File: src/rtl/intersection_phase_scheduler.sv
// Round-robin green-phase scheduler with min/max green, yellow, all-red clearance and emergency preemption.
// Lamps are registered and change one clk after the deciding condition; there is no backpressure, and the timer advances only on tick.
module intersection_phase_scheduler #(
  parameter int N_APPR    = 4,
  parameter int ID_W      = 2,
  parameter int CNT_W     = 8,
  parameter int MIN_GREEN = 10,
  parameter int MAX_GREEN = 40,
  parameter int YELLOW_T  = 4,
  parameter int ALLRED_T  = 2
) (
  input  logic              clk,
  input  logic              rst,
  input  logic              tick,
  input  logic [N_APPR-1:0] req,
  input  logic              preempt,
  input  logic [ID_W-1:0]   preempt_id,
  output logic [N_APPR-1:0] green,
  output logic [N_APPR-1:0] yellow,
  output logic [N_APPR-1:0] red,
  output logic [ID_W-1:0]   active_id,
  output logic              green_start
);

  typedef enum logic [1:0] {S_RED, S_GREEN, S_YELLOW} state_t;

  localparam logic [CNT_W-1:0] T_MIN    = CNT_W'(MIN_GREEN);
  localparam logic [CNT_W-1:0] T_MAX    = CNT_W'(MAX_GREEN);
  localparam logic [CNT_W-1:0] T_YELLOW = CNT_W'(YELLOW_T);
  localparam logic [CNT_W-1:0] T_ALLRED = CNT_W'(ALLRED_T);

  state_t            state;
  logic [CNT_W-1:0]  timer;
  logic [CNT_W-1:0]  timer_nxt;
  logic              sel_vld;
  logic [ID_W-1:0]   sel_id;
  logic [N_APPR-1:0] sel_mask;
  logic [N_APPR-1:0] act_mask;
  logic              others;
  logic              gap_out;
  logic              max_out;

  assign timer_nxt = (tick && (timer != {CNT_W{1'b1}})) ? timer + CNT_W'(1) : timer;
  assign sel_mask  = N_APPR'(1) << sel_id;
  assign act_mask  = N_APPR'(1) << active_id;
  assign others    = |(req & ~act_mask);
  assign gap_out   = (timer >= T_MIN) && !req[active_id] && others;
  assign max_out   = (timer >= T_MAX) && others;
  assign red       = ~(green | yellow);

  // Round-robin distance from active_id; active_id itself sits at distance N_APPR, i.e. last.
  always_comb begin
    int best;
    int d;
    sel_vld = 1'b0;
    sel_id  = active_id;
    best    = N_APPR + 1;
    d       = 0;
    if (preempt) begin
      sel_vld = 1'b1;
      sel_id  = preempt_id;
    end else begin
      for (int j = 0; j < N_APPR; j++) begin
        d = j - int'(active_id);
        if (d <= 0) d = d + N_APPR;
        if (req[j] && (d < best)) begin
          best    = d;
          sel_vld = 1'b1;
          sel_id  = ID_W'(j);
        end
      end
    end
  end

  always_ff @(posedge clk or posedge rst) begin
    if (rst) begin
      state       <= S_RED;
      timer       <= T_ALLRED;
      active_id   <= '0;
      green       <= '0;
      yellow      <= '0;
      green_start <= 1'b0;
    end else begin
      green_start <= 1'b0;
      timer       <= timer_nxt;
      case (state)
        S_RED: begin
          if ((timer >= T_ALLRED) && sel_vld) begin
            state       <= S_GREEN;
            timer       <= '0;
            active_id   <= sel_id;
            green       <= sel_mask;
            green_start <= 1'b1;
          end
        end
        S_GREEN: begin
          // An active preempt overrides gap/max logic: either leave now or hold indefinitely.
          if (preempt ? (preempt_id != active_id) : (gap_out || max_out)) begin
            state  <= S_YELLOW;
            timer  <= '0;
            green  <= '0;
            yellow <= act_mask;
          end
        end
        S_YELLOW: begin
          if (timer >= T_YELLOW) begin
            state  <= S_RED;
            timer  <= '0;
            yellow <= '0;
          end
        end
        default: begin
          state  <= S_RED;
          timer  <= '0;
          green  <= '0;
          yellow <= '0;
        end
      endcase
    end
  end

endmodule

File: config.mk
export PLATFORM = asap7
export DESIGN_NAME = intersection_phase_scheduler
export DESIGN_NICKNAME = d
export VERILOG_FILES = /design/src/rtl/intersection_phase_scheduler.sv
export SDC_FILE = /design/constraint.sdc
export NUM_CORES = 1
export LEC_CHECK = 0
export ABC_AREA = 1
export BUFFER_PORTS_ARGS = -buffer_cell BUFx2_ASAP7_75t_R
export CAP_MARGIN = 20
export CORE_UTILIZATION = 55
export CORNER = TC
export DETAILED_ROUTE_END_ITERATION = 12
export GPL_ROUTABILITY_DRIVEN = 0
export PLACE_DENSITY = 0.78
export SLEW_MARGIN = 5
export SYNTH_ARGS = -nofsm -noshare
export SYNTH_HDL_FRONTEND = slang
export SYNTH_SLANG_ARGS = --single-unit
File: constraint.sdc
# times in ps, capacitances in fF
create_clock -name clk -period 447 [get_ports clk]
set_clock_uncertainty 5 [all_clocks]
set_input_delay 67.05 -clock clk [delete_from_list [all_inputs] [get_ports clk]]
set_output_delay 67.05 -clock clk [all_outputs]
set_load 0.5 [all_outputs]
==> results.json, run 1 <==
{
  "status": "finished clean",
  "grt_use_m3": 0.165,
  "synthesis.area_um2": 26.8,
  "ios": 25,
  "diodes": 0,
  "final-setup-viol-count": 0,
  "synth_seq_cells": 21,
  "leakagePower_nw": 21.6,
  "setup.worst_path.class": "reg2reg",
  "post-place-ws_ps": 75.7,
  "grt_overflow_total": 0,
  "cp_max_fo": 8,
  "tightestPinTransition_ps": 74.8,
  "dp_hpwl_um": 392,
  "startpoint_type": "flop",
  "drc": 0,
  "grtUsageTotal": 0.0789,
  "clkSinkCount": 21,
  "worstPathCellList": "BUFx3, AOI21x1, NOR2x2, AND2x4, INVx3, OAI21x1, AOI21x1, OAI21x1, AOI21x1, INVx4, AOI21x1",
  "worstPathArrival_ps": 401,
  "vias_per_cell": 6.00,
  "drive_gt1_frac": 0.258,
  "slew_headroom": 0.766,
  "cts_made_buffers": 3,
  "num_vias": 1902,
  "clock_latency_ps": 48,
  "final_util": 0.665,
  "area_growth_pct": 15.6,
  "synth_top_cell_by_area": "DFFASRHQNx1",
  "final_hold_viol_count": 0,
  "routed_wl_um": 467,
  "cts_tree": "done",
  "busiest_layer": "M2",
  "endpoint_kind": "flop",
  "dr.pass1.iters": 2,
  "rsz0062_at_grt": "false",
  "synth-seq-area-share": 0.297,
  "path_common_cell": "AOI21x1",
  "cts-resized-gates": 0,
  "port-buffer-count": 24,
  "final_antenna_net_count": 0,
  "initial_utilization": 0.575,
  "timing.fmax_mhz": 2660,
  "ir_drop_uv": 2400,
  "crit_required_ps": 472,
  "die_w_um": 8.99,
  "holdBufCountCts": 0,
  "htreeDepth": 1,
  "grt_pass1_vias": 1829,
  "hold_class": "in2async",
  "use_m4": 0.0205,
  "max_cap_viol_count": 0,
  "drt_iter0_markers": 28,
  "die_area_um2": 80.7,
  "max_stage_delay_ps": 95,
  "syn_area_per_cell_um2": 0.122,
  "period_share": 0.841,
  "grtUsagem2": 0.177,
  "fin_crit_ps": 376,
  "ys_types": 31,
  "clock_path_buffers": 2,
  "die_h_um": 8.99,
  "finalSetupTns_ps": 0,
  "avgRoutedWirePerCell_um": 1.47,
  "crit_slowest_cell": "DFFASRHQNx1",
  "core_area_um2": 46.7,
  "synth_top_area_frac": 0.297,
  "finalNetCount": 278,
  "drv_slew": 0,
  "ys_warn_count": 1,
  "nFillCells": 279,
  "power_density_nw_per_um2": 11800,
  "cts_root_buf": "BUFx2",
  "ys_top_cells_by_area": "DFFASRHQNx1 30%, OAI21x1 13%, AOI21x1 10%",
  "grt_max_degree": 22,
  "clk_pin_slew_ps": 38,
  "postCtsSetupBuffers": 0,
  "setup_slack_ps": 71.0,
  "num_rows": 25,
  "grt_first_pass_wirelength_um": 816,
  "synth_cells": 220
}
report_power, final:
group | switching (mW) | internal, mW | leakage (nW)
registers | 0.0144 | 0.0632 | 3.17
logic | 0.162 | 0.0929 | 18.0
clock network | 0.0177 | 0.0163 | 0.512
total | 0.194 | 0.172 | 21.6
placed cells by master, fill, tap and decap left out, drive strengths merged:
master / instances
NOR2: 20
OR4: 3
NAND2: 29
XNOR2: 3
BUF: 31
AND2: 13
INV: 47
XOR2: 1
OA21: 5
OR3: 6
AND3: 1
AND4: 2
AOI22: 2
NAND3: 5
AO21: 3
NOR3: 1
AOI21: 23
TIEHI: 21
OR2: 1
OAI21: 29
DFFASRHQN: 21
sequential cells by signal, indices dropped and copies added (netlist names):
name and cells:
timer 8, green 4, yellow 4, active_id 2, state 2, green_start 1
cells in the mapped netlist:
library cell and count:
AND2x2 11, AND2x4 2, AND3x1 1, AND4x1 2
AO21x1 2, AO21x2 1, AOI21x1 23, AOI22x1 2
BUFx12f 1, BUFx3 2, BUFx6f 1, DFFASRHQNx1 21
INVx1 40, INVx11 1, INVx2 3, INVx3 2
INVx4 1, NAND2x1 25, NAND2x2 4, NAND3x1 5
NOR2x1 17, NOR2x2 3, NOR3x1 1, OA21x2 5
OAI21x1 29, OR2x2 1, OR3x1 6, OR4x1 3
TIEHIx1 1, XNOR2x2 3, XOR2x2 1
cell type report:
type / count / area [um^2] / share of cell area
Clock buffer: 4 / 0.423 / 0.0136
Inverter: 47 / 2.35 / 0.0757
Multi-Input combinational cell: 147 / 15.9 / 0.513
Sequential cell: 21 / 7.96 / 0.257
Tap cell: 50 / 1.46 / 0.0470
Tie cell: 21 / 0.919 / 0.0296
Timing Repair Buffer: 27 / 2.01 / 0.0648
worst max-delay path, delay by kind of cell, from the launching register on:
family	cells	cell delay [ps]
AOI/OAI and AO/OA	6	124
buffers and inverters	3	78
DFF	1	95
and+or+nand+nor	2	51
layer usage:
metal	wire length [um]	share of wire
M2	176	0.38
M3	238	0.51
M4	42	0.090
M5	9	0.019
M6	0	0
M7	0	0
metrics by stage:
step / instances / hold slack [ps] / power (mW) / instance area (um^2)
floorplan: 240 / 52.0 / 0.301 / 27.7
global placement: 313 / 55.4 / 0.333 / 30.6
detailed placement: 313 / 55.6 / 0.335 / 30.6
CTS: 317 / 34.5 / 0.369 / 31.0
global route: 317 / 35.0 / 0.384 / 31.0
finish: 317 / 33.9 / 0.367 / 31.0
kinds of logic after synthesis:
family / count (synthesis) / synth area share
compound gates: 62 / 0.266
xor+xnor: 4 / 0.0239
buf+inv: 51 / 0.109
flops: 21 / 0.297
other cells: 1 / 0.00163
simple gates: 81 / 0.303
worst paths after layout:
check | startpoint | to | slack, ps | depth (start not counted)
min reg2reg | yellow[1]$_DFFE_PP0P_ | yellow[1]$_DFFE_PP0P_ | 53 | 1
max | active_id[1]$_DFFE_PP0P_ | timer[2]$_DFF_PP0_ | 71 | 11
min | rst | green_start$_DFF_PP0_ | 34 | 3
max reg2reg | active_id[1]$_DFFE_PP0P_ | timer[2]$_DFF_PP0_ | 71 | 11
min in group clk | tick | timer[0]$_DFF_PP0_ | 47 | 4
max in group asynchronous | rst | timer[1]$_DFF_PP1_ | 358 | 3
Power figures use the tool's default switching activity.
==> inputs of run 2 (changes only) <==
- clock period: 447 -> 370 ps (I/O delays scaled with it)
==> run 2 against run 1 <==
  * Maximum frequency rose by 9.0%
  * Non-clock buffer count rose by 1
  * Wire length rose by 6.4%
  * Flip-flop and latch count did not move
  * Global-route usage rose by 0.42 points
  * Cell area rose by 0.66%
  * Critical path depth rose by 1
  * Die area did not move
  * First-iteration DRC count rose by 14%
  * Via count rose by 2.7%
  * Hold slack improved by 3.7 ps
  * Power rose by 22%
  * Critical endpoint is now timer[7]$_DFF_PP0_
  * Largest power group unchanged
  * Highest routed layer unchanged
==> results.json, run 2 (synthesis results as in run 1) <==
{
  "rsz0062_at_grt": "false",
  "dp_hpwl_um": 405,
  "power_density_nw_per_um2": 14400,
  "setup.worst_path.class": "reg2reg",
  "wl_m3_um": 242,
  "grt_overflow_total": 0,
  "startpoint_type": "flop",
  "num_vias": 1953,
  "clkSinkCount": 21,
  "diodes": 0,
  "path_common_cell": "AOI21x1",
  "final_common_cell": "INVx1",
  "status": "finished clean",
  "grt_first_pass_wirelength_um": 840,
  "grt_max_degree": 22,
  "holdBufCountCts": 0,
  "initial_utilization": 0.575,
  "cts_made_buffers": 3,
  "finalSetupTns_ps": 0,
  "grt_pass1_vias": 1833,
  "final-setup-viol-count": 0,
  "tightestPinTransition_ps": 188,
  "ios": 25,
  "crit_slowest_cell": "DFFASRHQNx1",
  "cts_tree": "done",
  "cp_num_buf_inv": 4,
  "wl_m4_um": 42,
  "reg_top3": "timer x8, green x4, yellow x4",
  "core_area_um2": 46.7,
  "wl_m2_um": 199,
  "drt_iter0_markers": 32,
  "top_register": "timer",
  "finalNetCount": 279,
  "worstPathCellList": "BUFx6f, INVx3, NAND2x1, AND2x2, AND2x4, INVx3, OAI21x1, AOI21x1, OAI21x1, AOI21x1, INVx4, AOI21x1",
  "cts-resized-gates": 0,
  "slew_headroom": 0.414,
  "final_antenna_net_count": 0,
  "worstPathArrival_ps": 369,
  "final_cell_mix": "40 x INVx1, 29 x OAI21x1, 27 x BUFx2",
  "hold_class": "in2reg",
  "cts_root_buf": "BUFx2",
  "drive_gt1_frac": 0.261,
  "crit_required_ps": 395,
  "avgRoutedWirePerCell_um": 1.56,
  "die_area_um2": 80.7,
  "ir_drop_uv": 3140,
  "vias_per_cell": 6.14,
  "max_cap_viol_count": 0,
  "max_stage_delay_ps": 67,
  "num_rows": 25,
  "cp_max_fo": 11,
  "drv_slew": 0,
  "grtUsageTotal": 0.0832,
  "clock_latency_ps": 50,
  "period_share": 0.932,
  "final_hold_viol_count": 0,
  "die_w_um": 8.99,
  "postCtsSetupBuffers": 0,
  "routed_wl_um": 497,
  "largest_reg_flops": 8,
  "htreeDepth": 1,
  "area_growth_pct": 16.3,
  "dr.pass1.iters": 2,
  "clock_path_buffers": 2,
  "clk_pin_slew_ps": 41,
  "timing.fmax_mhz": 2900,
  "port-buffer-count": 24,
  "final_util": 0.669,
  "die_h_um": 8.99,
  "endpoint_kind": "flop",
  "cpLargestDelayFamily": "compound AO/OA/AOI/OAI gates",
  "fin_crit_ps": 345,
  "leakagePower_nw": 22.1,
  "drc": 0
}
[run 2: cell types whose count changed in the layout (fill, tap and decap cells not counted), sizes merged]
cell,previous run,this run
BUF,31,32
[run 2: final cells by class]
class | count | area [um^2]
Multi-Input combinational cell | 147 | 15.9
Fill cell | 294 | 15.4
Sequential cell | 21 | 7.96
Inverter | 47 | 2.35
Timing Repair Buffer | 28 | 2.22
Tap cell | 50 | 1.46
Tie cell | 21 | 0.919
Clock buffer | 4 | 0.423
[run 2: per-layer routing]
metal | GRT usage | part of all wire | vias up
M4 | 0.0173 | 0.085 | 13
M6 | 0 | 0 | 0
M1 | - | - | 769
M5 | 0.0220 | 0.024 | 0
M3 | 0.160 | 0.49 | 105
M2 | 0.204 | 0.40 | 1066
M7 | 0 | 0 | -
[run 2: worst min-delay path: cells and delay by family]
kind	cells	cell delay [ps]
xor gates and xnor gates	1	22
buffers and inverters	1	16
AOI/OAI and AO/OA	2	17
[run 2: power breakdown]
part	switching, mW	internal (mW)
clock	0.0223	0.0197
sequential	0.0144	0.0763
combinational	0.200	0.116
[run 2: worst paths after layout]
kind	start	to	slack, ps	cells past startpoint
setup reg to reg	active_id[1]$_DFFE_PP0P_	timer[7]$_DFF_PP0_	25	12
setup / recovery	active_id[1]$_DFFE_PP0P_	timer[7]$_DFF_PP0_	25	12
max in group asynchronous	rst	timer[1]$_DFF_PP1_	239	2
hold reg to reg	yellow[1]$_DFFE_PP0P_	yellow[1]$_DFFE_PP0P_	53	1
hold / removal	tick	timer[0]$_DFF_PP0_	38	4
min in group asynchronous	rst	green_start$_DFF_PP0_	42	2
[run 2: through the flow]
step	instance area [um^2]	total power, mW	hold slack, ps	instances	setup slack (ps)
global placement	30.8	0.406	54.6	314	32.2
finish	31.2	0.448	37.6	318	25.2
floorplan	27.7	0.363	52.0	240	42.7
global route	31.2	0.468	36.9	318	13.4
CTS	31.2	0.449	36.5	318	28.0
detailed placement	30.8	0.408	56.2	314	29.4
==> inputs of run 3 (changes only) <==
- ABC_AREA: 1 -> not set
==> run 3 against run 2 <==
  * Maximum frequency shrank 0.54%
  * Register-to-register slack lost 2 ps
  * Via count shrank 12%
  * Non-clock buffer count shrank 1
  * Critical path depth shrank 6
  * Largest power group unchanged
  * Wire length shrank 16%
  * Clock power shrank 2%
==> results.json, run 3 <==
{
  "vias_per_cell": 6.67,
  "leakagePower_nw": 19.0,
  "top_register": "timer",
  "die_w_um": 8.47,
  "grt_first_pass_wirelength_um": 730,
  "final_antenna_net_count": 0,
  "timing.fmax_mhz": 2880,
  "path_common_cell": "OA211x2",
  "core_area_um2": 39.9,
  "area_growth_pct": 16.1,
  "ir_drop_uv": 3640,
  "p_total_mw": 0.338,
  "syn_area_per_cell_um2": 0.135,
  "drt_iter0_markers": 18,
  "setup.worst_path.class": "reg2reg",
  "reg_top3": "timer x8, green x4, yellow x4",
  "final_common_cell": "BUFx2",
  "grtUsageTotal": 0.0799,
  "num_vias": 1720,
  "ys_top_cells_by_count": "23 x INVx1, 21 x DFFASRHQNx1, 15 x AND2x2",
  "final-setup-viol-count": 0,
  "cts_made_buffers": 3,
  "htreeDepth": 1,
  "slew_headroom": 0.430,
  "drc": 0,
  "ys_top_cells_by_area": "DFFASRHQNx1 35%, AND2x2 5.7%, OAI21x1 5.6%",
  "period_share": 0.937,
  "finalNetCount": 223,
  "fin_crit_ps": 347,
  "drive_gt1_frac": 0.406,
  "max_cap_viol_count": 0,
  "clk_pin_slew_ps": 38,
  "max_stage_delay_ps": 105,
  "worstPathArrival_ps": 373,
  "grt_pass1_vias": 1676,
  "holdBufCountCts": 0,
  "worstPathCellList": "INVx2, OA211x2, AOI221x1, OAI21x1, OA211x2, OA211x2",
  "dr.pass1.iters": 2,
  "final_hold_viol_count": 0,
  "die_area_um2": 71.7,
  "largest_reg_flops": 8,
  "finalSetupTns_ps": 0,
  "ios": 25,
  "synth_top_cell_by_area": "DFFASRHQNx1",
  "cts_tree": "done",
  "status": "finished clean",
  "port-buffer-count": 24,
  "initial_utilization": 0.576,
  "crit_slowest_cell": "DFFASRHQNx1",
  "dp_hpwl_um": 335,
  "final_cell_mix": "27 x BUFx2, 23 x INVx1, 21 x DFFASRHQNx1, 21 x TIEHIx1, 15 x AND2x2",
  "num_rows": 23,
  "diodes": 0,
  "ys.flop_type": "DFFASRHQNx1",
  "crit_required_ps": 396,
  "postCtsSetupBuffers": 0,
  "clock_path_buffers": 2,
  "grt_overflow_total": 0,
  "die_h_um": 8.47,
  "post-synth-top-count-cell": "INVx1",
  "clkSinkCount": 21,
  "synthesis.area_um2": 23.0,
  "avgRoutedWirePerCell_um": 1.62,
  "setup_slack_ps": 23.4,
  "post-place-ws_ps": 32.5,
  "startpoint_type": "flop",
  "routed_wl_um": 418,
  "cts-resized-gates": 0,
  "cp_max_fo": 11,
  "hold_class": "in2async",
  "drv_slew": 0,
  "ys_warn_count": 1,
  "synth_seq_cells": 21,
  "ys_types": 33,
  "clock_latency_ps": 48,
  "synth_top_area_frac": 0.346,
  "grt_max_degree": 22,
  "synth-seq-area-share": 0.346,
  "endpoint_kind": "flop",
  "cts_root_buf": "BUFx2",
  "tightestPinTransition_ps": 182,
  "power_density_nw_per_um2": 12700,
  "synth-async-reset-ratio": 1.00,
  "synth_cells": 170,
  "rsz0062_at_grt": "false"
}
## run 3: worst max-delay path: cells and delay by family, from the launching register on
kind                   cells  cell delay, ps
AO/OA/AOI/OAI              5             180
buffers and inverters      1              37
flip-flops                 1             105
## run 3: final timing paths
kind	start	to	slack (ps)	cells past startpoint
max	active_id[1]$_DFFE_PP0P_	timer[4]$_DFF_PP0_	23	6
max in group asynchronous	rst	timer[1]$_DFF_PP1_	243	2
min reg2reg	green[0]$_DFFE_PP0P_	green[0]$_DFFE_PP0P_	53	1
min	rst	state[0]$_DFFE_PP0P_	42	2
min in group clk	preempt	green_start$_DFF_PP0_	46	3
max reg2reg	active_id[1]$_DFFE_PP0P_	timer[4]$_DFF_PP0_	23	6
## run 3: power breakdown
| group | internal (mW) | leakage [nW] | switching, mW |
|---|---|---|---|
| combinational | 0.0985 | 15.3 | 0.0939 |
| clock | 0.0197 | 0.512 | 0.0215 |
| sequential | 0.0777 | 3.20 | 0.0266 |
## run 3: area by class of cell
class / instances / area, um^2
Tie cell: 21 / 0.919
Tap cell: 46 / 1.34
Fill cell: 228 / 13.2
Multi-Input combinational cell: 114 / 12.9
Sequential cell: 21 / 7.96
Timing Repair Buffer: 27 / 2.01
Inverter: 25 / 1.12
Clock buffer: 4 / 0.423
## run 3: metrics by stage
| stage | instance area (um^2) | hold WS (ps) | utilization | std cells |
|---|---|---|---|---|
| global route | 26.7 | 43.0 | 0.669 | 258 |
| CTS | 26.7 | 41.3 | 0.669 | 258 |
| floorplan | 23.9 | 52.0 | - | 190 |
| global placement | 26.3 | 54.5 | 0.658 | 254 |
| finish | 26.7 | 42.2 | 0.669 | 258 |
| detailed placement | 26.3 | 55.7 | 0.658 | 254 |
## run 3: metal layers
metal	vias up	GRT usage	wire length, um
M5	0	0.0202	9
M7	-	0	0
M6	0	0	0
M4	12	0.0264	46
M2	953	0.175	147
M1	652	-	-
M3	103	0.168	215
## run 3: logic make-up (layout without fill, tap and decap cells)
| family | count (synthesis) | count (layout) | synth area share |
|---|---|---|---|
| AND/OR/NAND/NOR | 56 | 56 | 0.233 |
| XOR/XNOR | 5 | 5 | 0.0349 |
| flip-flops | 21 | 21 | 0.346 |
| other | 1 | 21 | 0.00190 |
| buffers and inverters | 34 | 56 | 0.0900 |
| AO/OA/AOI/OAI | 53 | 53 | 0.294 |
